This run uses the IHP SG13G2 PDK with a modified .lib file. The gates' delay, capacitance and power values were changed, so the results differ from those of the original IHP SG13G2. The other PDK files (.lef, .gds, wire RC) are unchanged.

### src/rtl/gate_sweep_sequencer_pkg.sv
// Shared definitions for the gate sweep sequencer.
// State encoding, sweep length and the custom_gate reference table.
package gate_sweep_sequencer_pkg;

    localparam logic [1:0] IDLE   = 2'd0;
    localparam logic [1:0] SETTLE = 2'd1;
    localparam logic [1:0] SAMPLE = 2'd2;
    localparam logic [1:0] FINISH = 2'd3;

    localparam int VEC_COUNT = 8;

    // F = !C && (!A || B), bit index = {A,B,C}
    localparam logic [7:0] CUSTOM_GATE_TT = 8'h45;

    typedef enum logic [1:0] {
        ST_IDLE   = IDLE,
        ST_SETTLE = SETTLE,
        ST_SAMPLE = SAMPLE,
        ST_FINISH = FINISH
    } state_t;

endpackage

### src/rtl/gate_sweep_sequencer_if.sv
// Stimulus/capture bundle between the sequencer and its environment.
// master = sequencer side, slave = gate/controller side.
interface gate_sweep_sequencer_if;

    logic       START;
    logic       F_IN;
    logic       A;
    logic       B;
    logic       C;
    logic       BUSY;
    logic       DONE;
    logic [7:0] RESULT;
    logic [7:0] MISMATCH;
    logic       PASS;

    modport master (
        input  START, F_IN,
        output A, B, C, BUSY, DONE, RESULT, MISMATCH, PASS
    );

    modport slave (
        output START, F_IN,
        input  A, B, C, BUSY, DONE, RESULT, MISMATCH, PASS
    );

endinterface

### src/rtl/gate_sweep_sequencer_settle_timer.sv
// Per-vector settle counter for the gate sweep sequencer.
// Terminal count is raised once SETTLE_CYCLES cycles have been counted.
module sweep_settle_timer #(
    parameter int SETTLE_CYCLES = 1
) (
    input  logic i_clk,
    input  logic i_rst_n,
    input  logic i_load,
    input  logic i_en,
    output logic o_tc
);

    localparam int CW = (SETTLE_CYCLES < 2) ? 1 : $clog2(SETTLE_CYCLES + 1);
    localparam logic [CW-1:0] LAST = CW'(SETTLE_CYCLES - 1);

    if (SETTLE_CYCLES < 1) begin : g_bad_settle
        $error("SETTLE_CYCLES must be at least 1");
    end

    logic [CW-1:0] r_cnt;

    // Restart on load, otherwise count up to the terminal value and hold.
    always_ff @(posedge i_clk or negedge i_rst_n) begin
        if (!i_rst_n) begin
            r_cnt <= '0;
        end else if (i_load) begin
            r_cnt <= '0;
        end else if (i_en && !o_tc) begin
            r_cnt <= r_cnt + CW'(1);
        end
    end

    assign o_tc = (r_cnt == LAST);

endmodule

### src/rtl/gate_sweep_sequencer.sv
// Steps {A,B,C} through all 8 vectors, captures F into a truth table
// and compares it against EXPECTED.
module gate_sweep_sequencer
    import gate_sweep_sequencer_pkg::*;
#(
    parameter int         SETTLE_CYCLES = 1,
    parameter logic [7:0] EXPECTED      = CUSTOM_GATE_TT
) (
    input  logic CLK,
    input  logic RST_N,
    gate_sweep_sequencer_if.master bus
);

    state_t     r_state;
    state_t     w_next;
    logic [2:0] r_idx;
    logic [2:0] r_vec;
    logic       r_busy;
    logic       r_done;
    logic [7:0] r_result;
    logic [7:0] r_mismatch;
    logic       r_pass;

    logic       w_tc;
    logic       w_load;
    logic       w_en;
    logic       w_accept;
    logic       w_last;
    logic [7:0] w_result;

    assign w_accept = (r_state == ST_IDLE) && bus.START;
    assign w_last   = (r_idx == 3'(VEC_COUNT - 1));
    assign w_en     = (r_state == ST_SETTLE);
    assign w_load   = w_accept || (r_state == ST_SAMPLE);

    sweep_settle_timer #(
        .SETTLE_CYCLES(SETTLE_CYCLES)
    ) u_timer (
        .i_clk  (CLK),
        .i_rst_n(RST_N),
        .i_load (w_load),
        .i_en   (w_en),
        .o_tc   (w_tc)
    );

    // Truth table including the bit being captured this cycle.
    always_comb begin
        w_result        = r_result;
        w_result[r_idx] = bus.F_IN;
    end

    // Next-state decode.
    always_comb begin
        w_next = r_state;
        case (r_state)
            ST_IDLE:   if (bus.START) w_next = ST_SETTLE;
            ST_SETTLE: if (w_tc) w_next = ST_SAMPLE;
            ST_SAMPLE: w_next = w_last ? ST_FINISH : ST_SETTLE;
            ST_FINISH: w_next = ST_IDLE;
            default:   w_next = ST_IDLE;
        endcase
    end

    // State register.
    always_ff @(posedge CLK or negedge RST_N) begin
        if (!RST_N) begin
            r_state <= ST_IDLE;
        end else begin
            r_state <= w_next;
        end
    end

    // Stimulus vector, capture register and status outputs.
    always_ff @(posedge CLK or negedge RST_N) begin
        if (!RST_N) begin
            r_idx      <= '0;
            r_vec      <= '0;
            r_busy     <= 1'b0;
            r_done     <= 1'b0;
            r_result   <= '0;
            r_mismatch <= '0;
            r_pass     <= 1'b0;
        end else begin
            r_done <= (w_next == ST_FINISH);
            case (r_state)
                ST_IDLE: begin
                    if (bus.START) begin
                        r_idx      <= '0;
                        r_vec      <= '0;
                        r_result   <= '0;
                        r_mismatch <= '0;
                        r_pass     <= 1'b0;
                        r_busy     <= 1'b1;
                    end
                end
                ST_SAMPLE: begin
                    r_result <= w_result;
                    if (w_last) begin
                        r_mismatch <= w_result ^ EXPECTED;
                        r_pass     <= (w_result == EXPECTED);
                    end else begin
                        r_idx <= r_idx + 3'd1;
                        r_vec <= r_idx + 3'd1;
                    end
                end
                ST_FINISH: begin
                    r_busy <= 1'b0;
                    r_vec  <= '0;
                end
                default: ;
            endcase
        end
    end

    assign bus.A        = r_vec[2];
    assign bus.B        = r_vec[1];
    assign bus.C        = r_vec[0];
    assign bus.BUSY     = r_busy;
    assign bus.DONE     = r_done;
    assign bus.RESULT   = r_result;
    assign bus.MISMATCH = r_mismatch;
    assign bus.PASS     = r_pass;

endmodule
### src/flat_wrapper.sv
// flat-port wrapper written by rule: the top's interface ports become plain ports
module gate_sweep_sequencer_flat import gate_sweep_sequencer_pkg::*;
#(
    parameter int         SETTLE_CYCLES = 1,
    parameter logic [7:0] EXPECTED      = CUSTOM_GATE_TT
)
  (CLK, RST_N, bus_START, bus_F_IN, bus_A, bus_B, bus_C, bus_BUSY, bus_DONE, bus_RESULT, bus_MISMATCH, bus_PASS);
  gate_sweep_sequencer_if bus_i ();
  input  logic CLK;
  input  logic RST_N;
  input wire logic [$bits(bus_i.START)-1:0] bus_START;
  input wire logic [$bits(bus_i.F_IN)-1:0] bus_F_IN;
  output wire logic [$bits(bus_i.A)-1:0] bus_A;
  output wire logic [$bits(bus_i.B)-1:0] bus_B;
  output wire logic [$bits(bus_i.C)-1:0] bus_C;
  output wire logic [$bits(bus_i.BUSY)-1:0] bus_BUSY;
  output wire logic [$bits(bus_i.DONE)-1:0] bus_DONE;
  output wire logic [$bits(bus_i.RESULT)-1:0] bus_RESULT;
  output wire logic [$bits(bus_i.MISMATCH)-1:0] bus_MISMATCH;
  output wire logic [$bits(bus_i.PASS)-1:0] bus_PASS;
  assign bus_i.START = bus_START;
  assign bus_i.F_IN = bus_F_IN;
  assign bus_A = bus_i.A;
  assign bus_B = bus_i.B;
  assign bus_C = bus_i.C;
  assign bus_BUSY = bus_i.BUSY;
  assign bus_DONE = bus_i.DONE;
  assign bus_RESULT = bus_i.RESULT;
  assign bus_MISMATCH = bus_i.MISMATCH;
  assign bus_PASS = bus_i.PASS;
  gate_sweep_sequencer #(.SETTLE_CYCLES(SETTLE_CYCLES), .EXPECTED(EXPECTED)) u_core (.CLK(CLK), .RST_N(RST_N), .bus(bus_i));
endmodule
### config.mk
export PLATFORM = ihp-sg13g2
export DESIGN_NAME = gate_sweep_sequencer_flat
export DESIGN_NICKNAME = d
export VERILOG_FILES = /design/src/rtl/gate_sweep_sequencer_pkg.sv /design/src/rtl/gate_sweep_sequencer_if.sv /design/src/rtl/gate_sweep_sequencer_settle_timer.sv /design/src/rtl/gate_sweep_sequencer.sv /design/src/flat_wrapper.sv
export SDC_FILE = /design/constraint.sdc
export NUM_CORES = 1
export LEC_CHECK = 0
export BUFFER_PORTS_ARGS = -buffer_cell sg13g2_buf_2
export CAP_MARGIN = 0
export CORE_UTILIZATION = 50
export CTS_CLUSTER_DIAMETER = 30
export CTS_CLUSTER_SIZE = 7
export DETAILED_ROUTE_END_ITERATION = 10
export GPL_ROUTABILITY_DRIVEN = 0
export HOLD_SLACK_MARGIN = 0.02
export LIB_FILES = /design/modified/sg13g2_stdcell_typ_1p20V_25C.lib
export PLACE_DENSITY = 0.76
export SLEW_MARGIN = 5
export SYNTH_ARGS = -nofsm -noshare
export SYNTH_HDL_FRONTEND = slang
export SYNTH_SLANG_ARGS = --single-unit
### constraint.sdc
create_clock -name CLK -period 1 [get_ports CLK]
set_clock_uncertainty 0.05 [all_clocks]
set_input_delay 0.05 -clock CLK [delete_from_list [all_inputs] [get_ports CLK]]
set_output_delay 0.05 -clock CLK [all_outputs]
set_load 0.02 [all_outputs]
### ihp-sg13g2_excerpts/config.mk
# From ihp-sg13g2/config.mk (excerpt)
# The design's config.mk overrides what is set with ?=.
export DONT_USE_CELLS += \
sg13g2_lgcp_1 \
sg13g2_sighold \
sg13g2_slgcp_1 \
sg13g2_dfrbp_2
export CORE_MARGIN ?= 17.5
export PLACE_DENSITY ?= 0.65
export MIN_ROUTING_LAYER    ?= Metal2
export MAX_ROUTING_LAYER    ?= Metal5
### ihp-sg13g2_excerpts/tech.lef
# From ihp-sg13g2/lef/sg13g2_tech.lef (excerpt)
LAYER Metal2
  TYPE ROUTING ;
  DIRECTION VERTICAL ;
  PITCH 0.48 ;
  WIDTH 0.20 ;
END Metal2
LAYER Metal3
  TYPE ROUTING ;
  DIRECTION HORIZONTAL ;
  PITCH 0.42 ;
  WIDTH 0.20 ;
END Metal3
LAYER Metal4
  TYPE ROUTING ;
  DIRECTION VERTICAL ;
  PITCH 0.48 ;
  WIDTH 0.20 ;
END Metal4
LAYER Metal5
  TYPE ROUTING ;
  DIRECTION HORIZONTAL ;
  PITCH 0.42 ;
  WIDTH 0.20 ;
END Metal5
# From ihp-sg13g2/lef/sg13g2_stdcell.lef (excerpt)
SITE CoreSite
  CLASS CORE ;
  SIZE 0.48 BY 3.78 ;
END CoreSite
### ihp-sg13g2_excerpts/setRC.tcl
# From ihp-sg13g2/setRC.tcl (excerpt)
# kohm/um and pF/um, for estimates until the routed wires are extracted.
set_layer_rc -layer Metal2 -resistance 2.53519E-03 -capacitance 1.69121E-04
set_layer_rc -layer Metal3 -resistance 1.54329E-03 -capacitance 1.82832E-04
set_layer_rc -layer Metal4 -resistance 6.31424E-04 -capacitance 1.66454E-04
set_layer_rc -layer Metal5 -resistance 6.84051E-04 -capacitance 8.57431E-05
set_wire_rc -signal -resistance 2.07259E-03 -capacitance 1.73072E-04
set_wire_rc -clock -resistance 2.48603E-03 -capacitance 1.44812E-04
### ihp-sg13g2_excerpts/modified/cells.lib
/* Modified .lib (not the original IHP SG13G2 values) */
/* An excerpt, not the whole library; the values are the modified ones that the flow read. It holds,
   for a selection of cell families, the type with the most total area after synthesis (run 1). Some
   cells of the worst setup path after layout (run 1) are included. Delay tables are given for some
   arcs of that path, cut to the rows and columns near its slews and loads. Of an arc's conditions,
   only those that set its delay on the path are kept. Further tables are examples, with their first
   few index points only. Everything else is left out. */
/* /design/modified/sg13g2_stdcell_typ_1p20V_25C.lib (modified) */
library (sg13g2_stdcell_typ_1p20V_25C) {
  delay_model : table_lookup;
  capacitive_load_unit (1,pf);
  leakage_power_unit : "1pW";
  time_unit : "1ns";
  voltage_unit : "1V";
  input_threshold_pct_fall : 50;
  input_threshold_pct_rise : 50;
  nom_voltage : 1.2;
  output_threshold_pct_fall : 50;
  output_threshold_pct_rise : 50;
  slew_lower_threshold_pct_fall : 20;
  slew_lower_threshold_pct_rise : 20;
  slew_upper_threshold_pct_fall : 80;
  slew_upper_threshold_pct_rise : 80;
  power_lut_template (POWER_7x7ds1) {
    variable_1 : input_transition_time;
    variable_2 : total_output_net_capacitance;
  }
  lu_table_template (TIMING_DELAY_7x7ds1) {
    variable_1 : input_net_transition;
    variable_2 : total_output_net_capacitance;
  }
  power_lut_template (passive_POWER_7x1ds1) {
    variable_1 : input_transition_time;
  }
  cell (sg13g2_a21o_1) {
    area : 12.7008;
    cell_leakage_power : 163.045;
    pin (X) {
      direction : "output";
      function : "((A1*A2)+B1)";
      timing () {
        related_pin : "A1";
        timing_sense : positive_unate;
        timing_type : combinational;
        when : "!B1";
        cell_rise (TIMING_DELAY_7x7ds1) {
          index_1 ("0.174, 0.3294");
          index_2 ("0.001, 0.0234");
          values ( \
            "0.198894, 0.299608", \
            "0.251321, 0.353951" \
          );
        }
      }
    }
    pin (A1) {
      direction : "input";
      capacitance : 0.00201101;
    }
    pin (A2) {
      direction : "input";
      capacitance : 0.00207743;
    }
    pin (B1) {
      direction : "input";
      capacitance : 0.00194741;
    }
  }
  cell (sg13g2_and2_1) {
    area : 9.072;
    cell_leakage_power : 170.636;
    pin (X) {
      direction : "output";
      function : "(A*B)";
      timing () {
        related_pin : "A";
        timing_sense : positive_unate;
        timing_type : combinational;
        cell_rise (TIMING_DELAY_7x7ds1) {
          index_1 ("0.0186, 0.0966, 0.174");
          index_2 ("0.001, 0.0234, 0.039");
          values ( \
            "0.0775681, 0.158046, 0.209178", \
            "0.11523, 0.196847, 0.24789", \
            "0.139945, 0.222528, 0.273836" \
          );
        }
      }
    }
    pin (A) {
      direction : "input";
      capacitance : 0.00200862;
    }
    pin (B) {
      direction : "input";
      capacitance : 0.00200353;
    }
  }
  cell (sg13g2_buf_8) {
    area : 23.5872;
    cell_leakage_power : 671.909;
    pin (X) {
      direction : "output";
      function : "A";
      timing () {
        related_pin : "A";
        timing_sense : positive_unate;
        timing_type : combinational;
        cell_fall (TIMING_DELAY_7x7ds1) {
          index_1 ("0.0186, 0.0966");
          index_2 ("0.001, 0.1872, 0.312");
          values ( \
            "0.051063, 0.104153, 0.133085", \
            "0.0811604, 0.13523, 0.16421" \
          );
        }
      }
    }
    pin (A) {
      direction : "input";
      capacitance : 0.00753789;
    }
  }
  cell (sg13g2_dfrbpq_1) {
    area : 48.9888;
    cell_leakage_power : 362.466;
    pin (Q) {
      direction : "output";
      function : "IQ";
    }
    pin (CLK) {
      direction : "input";
      capacitance : 0.00246502;
      internal_power () {
        rise_power (passive_POWER_7x1ds1) {
          index_1 ("0.0186, 0.0966");
          values ( \
            "0.0111573, 0.0107671" \
          );
        }
      }
    }
    pin (D) {
      direction : "input";
      capacitance : 0.00126346;
    }
    pin (RESET_B) {
      direction : "input";
      capacitance : 0.00452713;
    }
    ff (IQ,IQN) {
      clear : "RESET_B'";
      clocked_on : "CLK";
      next_state : "D";
    }
  }
  cell (sg13g2_dfrbpq_2) {
    area : 50.8032;
    pin (Q) {
      direction : "output";
      function : "IQ";
      timing () {
        related_pin : "CLK";
        timing_sense : non_unate;
        timing_type : rising_edge;
        cell_fall (TIMING_DELAY_7x7ds1) {
          index_1 ("0.0186, 0.0966, 0.174");
          index_2 ("0.001, 0.0468, 0.078");
          values ( \
            "0.141777, 0.194794, 0.224594", \
            "0.173717, 0.226673, 0.256505", \
            "0.195235, 0.248186, 0.278022" \
          );
        }
      }
    }
    pin (CLK) {
      direction : "input";
      capacitance : 0.00247336;
    }
    pin (D) {
      direction : "input";
      capacitance : 0.00126672;
    }
    pin (RESET_B) {
      direction : "input";
      capacitance : 0.00456634;
    }
    ff (IQ,IQN) {
      clear : "RESET_B'";
      clocked_on : "CLK";
      next_state : "D";
    }
  }
  cell (sg13g2_inv_1) {
    area : 5.4432;
    cell_leakage_power : 60.4831;
    pin (Y) {
      direction : "output";
      function : "!(A)";
      timing () {
        related_pin : "A";
        timing_sense : negative_unate;
        timing_type : combinational;
        cell_rise (TIMING_DELAY_7x7ds1) {
          index_1 ("0.0186, 0.0966");
          index_2 ("0.001, 0.0234, 0.039");
          values ( \
            "0.031464, 0.129892, 0.19605", \
            "0.0609451, 0.19489, 0.263683" \
          );
        }
      }
    }
    pin (A) {
      direction : "input";
      capacitance : 0.00260938;
    }
  }
  cell (sg13g2_mux2_1) {
    area : 18.144;
    cell_leakage_power : 226.632;
    pin (X) {
      direction : "output";
      function : "(!S*A0)+(S*A1)";
      timing () {
        related_pin : "A0";
        timing_sense : positive_unate;
        timing_type : combinational;
        cell_rise (TIMING_DELAY_7x7ds1) {
          index_1 ("0.0186, 0.0966");
          index_2 ("0.001, 0.0234, 0.039");
          values ( \
            "0.0902045, 0.170837, 0.221519", \
            "0.130753, 0.211765, 0.262558" \
          );
        }
      }
      internal_power () {
        related_pin : "S";
        rise_power (POWER_7x7ds1) {
          index_1 ("0.0186, 0.0966, 0.174");
          index_2 ("0.001, 0.0234");
          values ( \
            "0.00971214, 0.0101194", \
            "0.00961441, 0.010001", \
            "0.00958103, 0.00989186" \
          );
        }
      }
    }
    pin (A0) {
      direction : "input";
      capacitance : 0.00239127;
    }
    pin (A1) {
      direction : "input";
      capacitance : 0.00248076;
    }
    pin (S) {
      direction : "input";
      capacitance : 0.00434327;
    }
  }
  cell (sg13g2_nand2_1) {
    area : 7.2576;
    cell_leakage_power : 71.4961;
    pin (Y) {
      direction : "output";
      function : "!(A*B)";
      timing () {
        related_pin : "A";
        timing_sense : negative_unate;
        timing_type : combinational;
        cell_rise (TIMING_DELAY_7x7ds1) {
          index_1 ("0.0186, 0.0966, 0.174");
          index_2 ("0.001, 0.0234, 0.039");
          values ( \
            "0.020219, 0.0773057, 0.115785", \
            "0.038898, 0.115267, 0.155119", \
            "0.0482196, 0.145344, 0.189956" \
          );
        }
      }
      internal_power () {
        related_pin : "B";
        rise_power (POWER_7x7ds1) {
          index_1 ("0.0186, 0.0966");
          index_2 ("0.001, 0.0234, 0.039");
          values ( \
            "0.0022826, 0.00245524, 0.00242636", \
            "0.00210409, 0.00229595, 0.00230203" \
          );
        }
      }
    }
    pin (A) {
      direction : "input";
      capacitance : 0.00245304;
    }
    pin (B) {
      direction : "input";
      capacitance : 0.0025314;
    }
  }
  cell (sg13g2_nor2b_1) {
    area : 9.072;
    cell_leakage_power : 155.007;
    pin (Y) {
      direction : "output";
      function : "!(A+!B_N)";
    }
    pin (A) {
      direction : "input";
      capacitance : 0.0026896;
    }
    pin (B_N) {
      direction : "input";
      capacitance : 0.00208466;
    }
  }
  cell (sg13g2_nor2b_2) {
    area : 12.7008;
    pin (Y) {
      direction : "output";
      function : "!(A+!B_N)";
      timing () {
        related_pin : "A";
        timing_sense : negative_unate;
        timing_type : combinational;
        cell_rise (TIMING_DELAY_7x7ds1) {
          index_1 ("0.0186, 0.0966");
          index_2 ("0.001, 0.0468");
          values ( \
            "0.0368663, 0.200302", \
            "0.0615664, 0.242692" \
          );
        }
      }
    }
    pin (A) {
      direction : "input";
      capacitance : 0.00521792;
    }
    pin (B_N) {
      direction : "input";
      capacitance : 0.00246603;
    }
  }
  cell (sg13g2_o21ai_1) {
    area : 9.072;
    cell_leakage_power : 84.8488;
    pin (Y) {
      direction : "output";
      function : "!((A1+A2)*B1)";
      timing () {
        related_pin : "A1";
        timing_sense : negative_unate;
        timing_type : combinational;
        cell_rise (TIMING_DELAY_7x7ds1) {
          index_1 ("0.0186, 0.0966");
          index_2 ("0.001, 0.0234, 0.039");
          values ( \
            "0.0882308, 0.295188, 0.436899", \
            "0.12586, 0.337962, 0.480047" \
          );
        }
      }
    }
    pin (A1) {
      direction : "input";
      capacitance : 0.00246123;
    }
    pin (A2) {
      direction : "input";
      capacitance : 0.00243864;
    }
    pin (B1) {
      direction : "input";
      capacitance : 0.00234303;
    }
  }
  cell (sg13g2_or2_1) {
    area : 9.072;
    cell_leakage_power : 132.129;
    pin (X) {
      direction : "output";
      function : "(A+B)";
      timing () {
        related_pin : "B";
        timing_sense : positive_unate;
        timing_type : combinational;
        cell_rise (TIMING_DELAY_7x7ds1) {
          index_1 ("0.0186, 0.0966, 0.174");
          index_2 ("0.001, 0.0234");
          values ( \
            "0.0678479, 0.153161", \
            "0.112274, 0.198493", \
            "0.140131, 0.227445" \
          );
        }
      }
    }
    pin (A) {
      direction : "input";
      capacitance : 0.00251812;
    }
    pin (B) {
      direction : "input";
      capacitance : 0.00234306;
    }
  }
}
The following results are with the modified .lib, not the original.
---- The excerpt's cells in the synthesized netlist (run 1) ----
cells by type
  cell type         number  area of all instances (um^2)
  dfrbpq_1          28      1371.7
  mux2_1            10      181.4
  nand2_1           20      145.2
  o21ai_1           14      127.0
  a21o_1            9       114.3
  nor2b_1           8       72.6
  buf_8             3       70.8
  inv_1             9       49.0
  and2_1            2       18.1
  or2_1             2       18.1
  nor2b_2           1       12.7
  other types (15)  45      473.3
  all cells         151     2654.2

---- Worst setup path after layout (run 1), arc by arc ----
Loads are pin plus wire capacitance. Wire resistance can move a delay away from a plain table lookup.
start of the path
  path kind ............................... reg2reg
  launch clock arrival .................... 0.1522 ns
arc by arc
  cell type  timing arc  transitions  input wire delay (ns)  input slew (ns)  load capacitance (pF)  cell delay (ns)  arrival at the output (ns)
  dfrbpq_2   CLK->Q      rise->fall   0.0000                 0.0369           0.0347                 0.1880           0.3403
  buf_8      A->X        fall->fall   0.0004                 0.0558           0.0122                 0.0686           0.4092
  nor2b_2    A->Y        fall->rise   0.0002                 0.0174           0.0097                 0.0674           0.4768
  or2_1      B->X        rise->rise   0.0002                 0.0682           0.0063                 0.1163           0.5933
  a22oi_1    B2->Y       rise->fall   0.0001                 0.0468           0.0058                 0.0913           0.6847
  a221oi_1   A2->Y       fall->rise   0.0000                 0.0919           0.0053                 0.2596           0.9443
  a21o_1     A1->X       rise->rise   0.0000                 0.1869           0.0064                 0.2274           1.1717
at the end point
  arrival ................................. 1.1718 ns
  required time ........................... 0.9972 ns
  slack ................................... -0.1746 ns

The following results are with the modified .lib, not the original.
==> results of run 1 <==
metrics by stage:
stage | power, W | util [%] | TNS [ps]
2_1_floorplan | 0.00312 | - | -23.7
3_3_place_gp | 0.00356 | 63.4 | -286
3_5_place_dp | 0.00363 | 63.4 | -625
4_1_cts | 0.00441 | 70.4 | -390
5_1_grt | 0.00477 | 71.7 | -1850
6_report | 0.00453 | 71.7 | -589
registers in the layout, summed over array words and instances (netlist names):
signal	count
u_core.bus.MISMATCH	8
u_core.bus.RESULT	8
u_core.r_idx	3
u_core.r_vec	3
u_core.r_state	2
u_core.bus.BUSY	1
u_core.bus.DONE	1
u_core.bus.PASS	1
u_core.u_timer.r_cnt	1
cells by family after synthesis:
kind of cell | after synthesis
AOI/OAI and AO/OA | 38
buffers and inverters | 18
muxes | 10
DFF | 28
and+or+nand+nor | 57
power by group through the flow:
stage	Combinational (W)	Sequential (W)	Clock [W]
after floorplan	0.000936	0.00218	0
after global placement	0.00148	0.00208	0
after detailed placement	0.00154	0.00209	0
after CTS	0.00183	0.00207	0.000520
after global routing	0.00210	0.00210	0.000564
final	0.00195	0.00207	0.000507
synth_stat cells:
| cell type | number | share of area, % |
|---|---|---|
| buf_1 | 2 | 0.55 |
| inv_2 | 1 | 0.27 |
| a221oi_1 | 1 | 0.55 |
| or2_1 | 2 | 0.68 |
| a21oi_1 | 8 | 2.7 |
| mux2_1 | 10 | 6.8 |
| nor2b_1 | 8 | 2.7 |
| nand2_1 | 20 | 5.5 |
| nand2_2 | 1 | 0.41 |
| nand3b_1 | 2 | 0.96 |
| and2_1 | 2 | 0.68 |
| buf_2 | 1 | 0.34 |
| o21ai_1 | 14 | 4.8 |
| buf_4 | 1 | 0.55 |
| nor3_1 | 7 | 2.4 |
| dfrbpq_1 | 28 | 52 |
| nand2b_1 | 4 | 1.4 |
| a21o_1 | 9 | 4.3 |
| nand3_1 | 2 | 0.68 |
| a22oi_1 | 6 | 2.5 |
| inv_1 | 9 | 1.8 |
| nor2_1 | 6 | 1.6 |
| buf_8 | 3 | 2.7 |
| buf_16 | 1 | 1.7 |
| nor3_2 | 2 | 1.2 |
| nor2b_2 | 1 | 0.48 |
cell usage in the layout (no fill, tap or decap), types with 3 or more instances in the layout:
cell      instances
a21o_1            9
o21ai_1          14
nor2_1            6
buf_2            39
nand2_1          16
a22oi_1           6
nor3_2            8
dfrbpq_2          3
nand2b_1          3
nor2b_1           7
buf_1            50
a21oi_1           5
mux2_1           10
buf_4             6
nand2_2           5
inv_1             7
a21oi_2           3
buf_8             5
dfrbpq_1         25
repair_timing:
action | in CTS | in global routing
resized for setup | 19 | 12
pin swaps | 9 | 10
hold endpoints to repair | 1 | 0
hold buffers | 1 | 0
setup buffers | 15 | 6
endpoints found under the setup margin | 14 | 20
cloned | 0 | 0
worst min path at each step:
stage / from / endpoint / slack (ps) / cells past startpoint
after floorplan: RST_N / u_core.bus.BUSY$_DFFE_PN0P_ / 80 / 0
after global placement: RST_N / u_core.bus.MISMATCH[2]$_DFFE_PN0P_ / 180 / 1
after detailed placement: RST_N / u_core.bus.MISMATCH[3]$_DFFE_PN0P_ / 180 / 1
after CTS: bus_START / u_core.r_vec[2]$_DFFE_PN0P_ / 110 / 4
after global routing: bus_START / u_core.r_vec[2]$_DFFE_PN0P_ / 130 / 4
final: bus_START / u_core.r_vec[2]$_DFFE_PN0P_ / 120 / 4
final cells by class:
cell class	count	area [um^2]
clock buffers	8	94.3
repair buffers	93	844
multi-input cells	105	1160
inverters	10	63.5
fillers	220	1400
flip-flops and latches	28	1380
tightest hold or removal path: cells and delay by family:
kind                   cells  cell delay [ps]
AO/OA/AOI/OAI              1               70
AND/OR/NAND/NOR            2              120
buffers and inverters      1               60
routing by layer:
layer	part of all wire [%]	vias up	GRT usage [%]
Metal1	-	720	-
Metal2	52	655	20.7
Metal3	41	84	10.5
Metal4	7.4	0	0
Metal5	0	-	0
==> results.cfg, run 1 <==
[sta]
rsz0062_at_grt = true
worst_pin_slew_ps = 237
worst_slack_ps = -175
fin_crit_sh_pct = 117
fmax_ghz = 0.851
report.final.hold_viol_count = 0
finalSetupViolations = 13
drv_fanout = 0
maxSlewHeadroom_pct = 90.6
drv_slew = 0
holdWs_ps = 122
period_minus_slack_ps = 1170

[final_layout]
finalInstanceArea_um2 = 3530
synthToLayoutAreaGrowth_pct = 33.2
nNetsFinal = 247
drive_gt1_share_pct = 30.7
antenna_cells = 0
stdcell_count = 244

[drt]
via_count = 1459
detail-route-antenna-nets = 0
drc = 0
routedLengthmetal2_mm = 3.06
drt_iter0_markers = 121
drt_first_pass_iters = 4
routed_via_density = 5.98
wl_metal4_um = 438
wl_metal3_mm = 2.41
wirelength_mm = 5.90
avgRoutedWirePerCell_um = 24.2

[global_route]
grt_pass1_vias = 1450
antenna_found_initial = 0
grt_max_degree = 9
grt_pass1_wl_mm = 9.37
grt_overflow = 0
grtUsageTotal_pct = 7.47

[power_and_ir_drop]
power_density_nw_per_um2 = 1280
power.leakage_nw = 103
p_sw_share_pct = 26.5
switchingPower_w = 0.00120
vdd_ir_drop_max_mv = 9.40
clock_power_share_pct = 11.2
seq_power_share_pct = 45.8
p_comb_share_pct = 43.0
power.internal_w = 0.00332

[setup_path]
worst_path_max_delay_cell = a221oi_1
path_depth = 6
r2r_start = u_core.r_idx[0]$_DFFE_PN0P_
critPathKind = reg -> reg
crit_start = u_core.r_idx[0]$_DFFE_PN0P_
critical_path_arrival_ps = 1170
cp.required_ps = 1000
cp.buffers_inverters = 1
crit_path_start_kind = flip-flop
timing.rr.end = u_core.bus.PASS$_DFFE_PN0P_
reg2reg_depth = 6
critPathCaptureType = flip-flop
crit_path_cell_trace = buf_8 > nor2b_2 > or2_1 > a22oi_1 > a221oi_1 > a21o_1
rrSetupSlack_ps = -170
path_max_fanout = 7
crit_family = compound AO/OA/AOI/OAI gates
crit_end = u_core.bus.PASS$_DFFE_PN0P_
slowest_delay_ps = 260

[logic_synthesis]
ys_warn_count = 1
synth_compound_area_share_pct = 14.8
post_synth.cell_area_avg_um2 = 17.6
syn_inst = 151
ys_seq_area_share_pct = 51.7
ys_seq_elements = 28
muxShareOfSynthArea_pct = 6.84
yosys.area_share.simple_pct = 18.7
synth_area_um2 = 2650
ys_types = 26
syn_nets = 155
synth_xor_area_share_pct = 0
synth_comb_area_leader = simple AND/OR/NAND/NOR gates

[cts]
clk_latency_ps = 160
clk_pin_slew_worst_paths_ps = 40
cts-buffers-inserted = 5
ctsLongestPathBuffers = 2
clock_sink_count = 28
clockRootBuffer = buf_4
h-tree-depth = 2
cts_tree = done

[hold_path]
min_path_type = in -> reg

[placed_design]
io_buffers = 25
placed_cells = 217
pre_cts_ws_ps = -143
placed_area_um2 = 3130
place_hpwl_mm = 4.27

[run_status]
violations = negative setup slack
status = complete, but fails checks

[die]
num_tap_cells = 0
start_util_pct = 53.8
boundaryPins = 26
core_area_um2 = 4930
die_w_um = 108
placementRows = 18
dieArea_um2 = 11600
die_h_um = 108

[flow_run]
cap_violations = 0
Power figures use the tool's default switching activity.
==> run 2, diff against run 1 <==
CORE_UTILIZATION = 56   (was 50)
PLACE_DENSITY = 0.81   (was 0.76)
clock period = 1.3 ns   (was 1 ns; I/O delays follow)
The following results are with the modified .lib, not the original.
==> run 2 against run 1 <==
Effect of this change: the flow now finishes without violations; largest power group unchanged; global-route usage shrank 0.91 points; critical path depth fell by 1; cell count fell by 21%; sequential cell count stayed put; maximum frequency down 1.8%; combinational power decreased by 49%.
==> results.cfg, run 2 (synthesized netlist as in run 1, its figures left out) <==
[sta]
finalSetupViolations = 0
report.final.hold_viol_count = 0
period_minus_slack_ps = 1200
fmax_ghz = 0.836
drv_fanout = 0
worst_pin_slew_ps = 194
fin_crit_sh_pct = 92.0
drv_slew = 0
worst_slack_ps = 104
maxSlewHeadroom_pct = 92.3

[global_route]
grtUsageTotal_pct = 6.56
grt_pass1_vias = 1240
grt_pass1_wl_mm = 7.82
antenna_found_initial = 0
grt_max_degree = 9
grt_overflow = 0

[placed_design]
pre_cts_ws_ps = 142
place_hpwl_mm = 3.76
io_buffers = 25
placed_area_um2 = 2860

[hold_path]
min_path_cells = 3
min_path_type = in -> reg

[die]
dieArea_um2 = 10800
die_w_um = 104
placementRows = 17
num_tap_cells = 0
boundaryPins = 26
core_area_um2 = 4380
start_util_pct = 60.6
die_h_um = 104

[setup_path]
path_max_fanout = 7
cp.required_ps = 1300
critPathKind = reg -> reg
critical_path_arrival_ps = 1200
reg2reg_depth = 5
critPathCaptureType = flip-flop
crit_path_start_kind = flip-flop

[run_status]
status = complete, no violations

[drt]
detail-route-antenna-nets = 0
drt_first_pass_iters = 4
avgRoutedWirePerCell_um = 24.9
routed_via_density = 6.49
via_count = 1247
drc = 0
drt_iter0_markers = 144
wirelength_mm = 4.78

[power_and_ir_drop]
power_density_nw_per_um2 = 974
vdd_ir_drop_max_mv = 14.9
power.leakage_nw = 95.4

[final_layout]
mostFrequentLayoutCells = buf_2 (30), dfrbpq_1 (27), nand2_1 (20), buf_1 (17), o21ai_1 (14)
nNetsFinal = 198
synthToLayoutAreaGrowth_pct = 10.5
finalInstanceArea_um2 = 2930
final_common_cell = buf_2
antenna_cells = 0
fillers = 218
drive_gt1_share_pct = 19.8

[cts]
ctsLongestPathBuffers = 2
clk_latency_ps = 160
cts_tree = done
clockRootBuffer = buf_2
clk_pin_slew_worst_paths_ps = 60
clock_sink_count = 28
h-tree-depth = 2
cts-buffers-inserted = 5

[flow_run]
cap_violations = 0
[run 2: metal layers]
| layer | GRT usage [%] | routed length [um] | up-vias |
|---|---|---|---|
| Metal5 | 0 | 0 | - |
| Metal4 | 0.181 | 233 | 0 |
| Metal2 | 17.4 | 2470 | 565 |
| Metal3 | 9.69 | 2080 | 62 |
| Metal1 | - | - | 620 |
[run 2: layout make-up]
type	count	area [um^2]	share of cell area, %
inverter	10	56.2	1.92
sequential	28	1370	46.8
clock buffer	5	45.4	1.55
multi-input combinational	105	1080	36.7
timing repair buffer	44	381	13.0
[run 2: critical path, stage by stage, from the launching register on]
cell and delay, ps:
dfrbpq_1 220, nand2_1 140, nor3_1 140, o21ai_1 120, a221oi_1 230, a21o_1 200
[run 2: final timing paths]
path / from / to / slack, ps
worst max-delay path: u_core.r_idx[1]$_DFFE_PN0P_ / u_core.bus.PASS$_DFFE_PN0P_ / 100
worst min-delay path: bus_F_IN / u_core.bus.RESULT[3]$_DFFE_PN0P_ / 120
worst max register to register: u_core.r_idx[1]$_DFFE_PN0P_ / u_core.bus.PASS$_DFFE_PN0P_ / 100
worst min register to register: u_core.bus.MISMATCH[5]$_DFFE_PN0P_ / u_core.bus.MISMATCH[5]$_DFFE_PN0P_ / 210
max in group asynchronous: RST_N / u_core.bus.RESULT[3]$_DFFE_PN0P_ / 520
min in group asynchronous: RST_N / u_core.r_idx[1]$_DFFE_PN0P_ / 310
[run 2: timing repair]
item | 4_1_cts | 5_1_grt
resized for setup | 0 | 2
hold endpoints to repair | 0 | 2
hold buffers | 0 | 1
endpoints found under the setup margin | 0 | 1
setup buffers | 0 | 0
[run 2: metrics by stage]
step	hold WS [ps]	utilization, %	instances	TNS, ps	total power [W]
global route	125	66.9	192	-0.441	0.00301
detailed placement	189	65.4	186	0	0.00260
CTS	23.4	66.4	191	0	0.00285
finish	118	66.9	192	0	0.00286
global placement	186	65.4	186	0	0.00256
floorplan	97.5	-	151	0	0.00239
[run 2: power by group]
| group | internal (W) | switching (W) |
|---|---|---|
| Combinational | 0.000503 | 0.000493 |
| Clock | 0.000101 | 0.000152 |
| Sequential | 0.00149 | 0.000121 |
| Total | 0.00209 | 0.000766 |
==> run 3, diff against run 2 <==
RECOVER_POWER = 50   (was default)
The following results are with the modified .lib, not the original.
==> run 3 against run 2 <==
Effect of this change: die area is the same; final area shrank 1.4%; global-route usage unchanged; largest power group unchanged; sequential share of layout area is 0.65 points higher; register-to-register slack hardly changed; sequential cell count stayed put; sequential power about the same.
==> results.cfg, run 3 (synthesized netlist as in run 1, its figures left out) <==
[run_status]
status = complete, no violations

[die]
die_h_um = 104
die_w_um = 104
boundaryPins = 26
dieArea_um2 = 10800
placementRows = 17
num_tap_cells = 0
core_area_um2 = 4380
start_util_pct = 60.6

[final_layout]
synthToLayoutAreaGrowth_pct = 8.95
stdcell_count = 192
drive_gt1_share_pct = 8.33
antenna_cells = 0
final_common_cell = buf_1
mostFrequentLayoutCells = buf_1 (39), dfrbpq_1 (27), nand2_1 (20), o21ai_1 (14), mux2_1 (10)
nNetsFinal = 198

[cts]
clockRootBuffer = buf_2
clk_latency_ps = 150
h-tree-depth = 2
cts_tree = done
clock_sink_count = 28
clk_pin_slew_worst_paths_ps = 60
ctsLongestPathBuffers = 2
cts-buffers-inserted = 5

[sta]
drv_fanout = 0
period_minus_slack_ps = 1200
worst_pin_slew_ps = 199
fin_crit_sh_pct = 92.3
report.final.hold_viol_count = 0
holdWs_ps = 112
drv_slew = 0
maxSlewHeadroom_pct = 92.1
fmax_ghz = 0.834
finalSetupViolations = 0
tns_ps = 0
worst_slack_ps = 100

[global_route]
antenna_found_initial = 0
grt_max_degree = 9
grtUsageTotal_pct = 6.56
grt_overflow = 0
grt_pass1_wl_mm = 7.82
grt_pass1_vias = 1240

[hold_path]
min_path_type = in -> reg

[drt]
wl_metal3_mm = 2.05
drt_iter0_markers = 132
routed_via_density = 6.39
detail-route-antenna-nets = 0
routedLengthmetal2_mm = 2.50
wl_metal4_um = 237
drc = 0
via_count = 1226
avgRoutedWirePerCell_um = 24.9
wirelength_mm = 4.78
drt_first_pass_iters = 4

[setup_path]
cp.required_ps = 1300
crit_path_start_kind = flip-flop
critPathCaptureType = flip-flop
critPathKind = reg -> reg
crit_family = compound AO/OA/AOI/OAI gates
cp.buffers_inverters = 0
crit_path_cell_trace = nand2_1 > nor3_1 > o21ai_1 > a221oi_1 > a21o_1
rrSetupSlack_ps = 100
critical_path_arrival_ps = 1200
worst_path_max_delay_cell = a221oi_1
path_max_fanout = 7
slowest_delay_ps = 230

[flow_run]
cap_violations = 0

[placed_design]
placed_cells = 186
pre_cts_ws_ps = 142
place_hpwl_mm = 3.76
io_buffers = 25

[power_and_ir_drop]
power_density_nw_per_um2 = 973
clock_power_share_pct = 8.8
p_comb_share_pct = 34.0
p_sw_share_pct = 27.1
power.leakage_nw = 94.3
power.internal_w = 0.00205
switchingPower_w = 0.000761
vdd_ir_drop_max_mv = 12.4
seq_power_share_pct = 57.1
[run 3: cell types whose count changed in the layout (fill, tap and decap cells not counted)]
cell / delta
buf_2: -22
buf_1: +22
[run 3: worst reg2reg max path: cells and delay by family, from the launching register on]
family	cells	stage delay, ps
AND/OR/NAND/NOR	2	280
AO/OA/AOI/OAI	3	550
flip-flops	1	220
[run 3: final cells by class]
type | instances | area [um^2]
multi-input combinational | 105 | 1080
timing repair buffer | 44 | 341
inverter | 10 | 56.2
sequential | 28 | 1370
fill | 229 | 1490
clock buffer | 5 | 45.4
[run 3: worst paths after layout]
kind,end,cells past startpoint,from
min reg2reg,u_core.bus.MISMATCH[5]$_DFFE_PN0P_,2,u_core.bus.MISMATCH[5]$_DFFE_PN0P_
max,u_core.bus.PASS$_DFFE_PN0P_,5,u_core.r_idx[1]$_DFFE_PN0P_
max reg2reg,u_core.bus.PASS$_DFFE_PN0P_,5,u_core.r_idx[1]$_DFFE_PN0P_
max in group asynchronous,u_core.bus.RESULT[3]$_DFFE_PN0P_,4,RST_N
min,u_core.bus.RESULT[3]$_DFFE_PN0P_,3,bus_F_IN
min in group asynchronous,u_core.r_idx[1]$_DFFE_PN0P_,2,RST_N
[run 3: power groups by stage]
stage	Clock (W)	Combinational (W)	Sequential, W
after floorplan	0	0.000716	0.00167
after global placement	0	0.000956	0.00161
after detailed placement	0	0.000979	0.00162
after CTS	0.000261	0.000985	0.00160
after global routing	0.000289	0.00106	0.00163
final	0.000249	0.000958	0.00161
[run 3: metrics by stage]
| stage | area [um^2] | utilization, % | total power, W |
|---|---|---|---|
| finish | 2890 | 66.0 | 0.00281 |
| global route | 2890 | 66.0 | 0.00297 |
| CTS | 2910 | 66.4 | 0.00285 |
| detailed placement | 2860 | 65.4 | 0.00260 |
| global placement | 2860 | 65.4 | 0.00256 |
| floorplan | 2650 | - | 0.00239 |
[run 3: metal layers]
layer	global-route usage [%]	up-vias	part of all wire [%]
Metal2	17.4	555	52
Metal4	0.181	0	5.0
Metal3	9.69	53	43
Metal1	-	618	-
Metal5	0	-	0
[run 3: repair_timing]
item,in CTS,in global routing
hold buffers,0,1
setup buffers,0,0
setup endpoints to repair,0,1
hold endpoints to repair,0,2
resized for setup,0,2
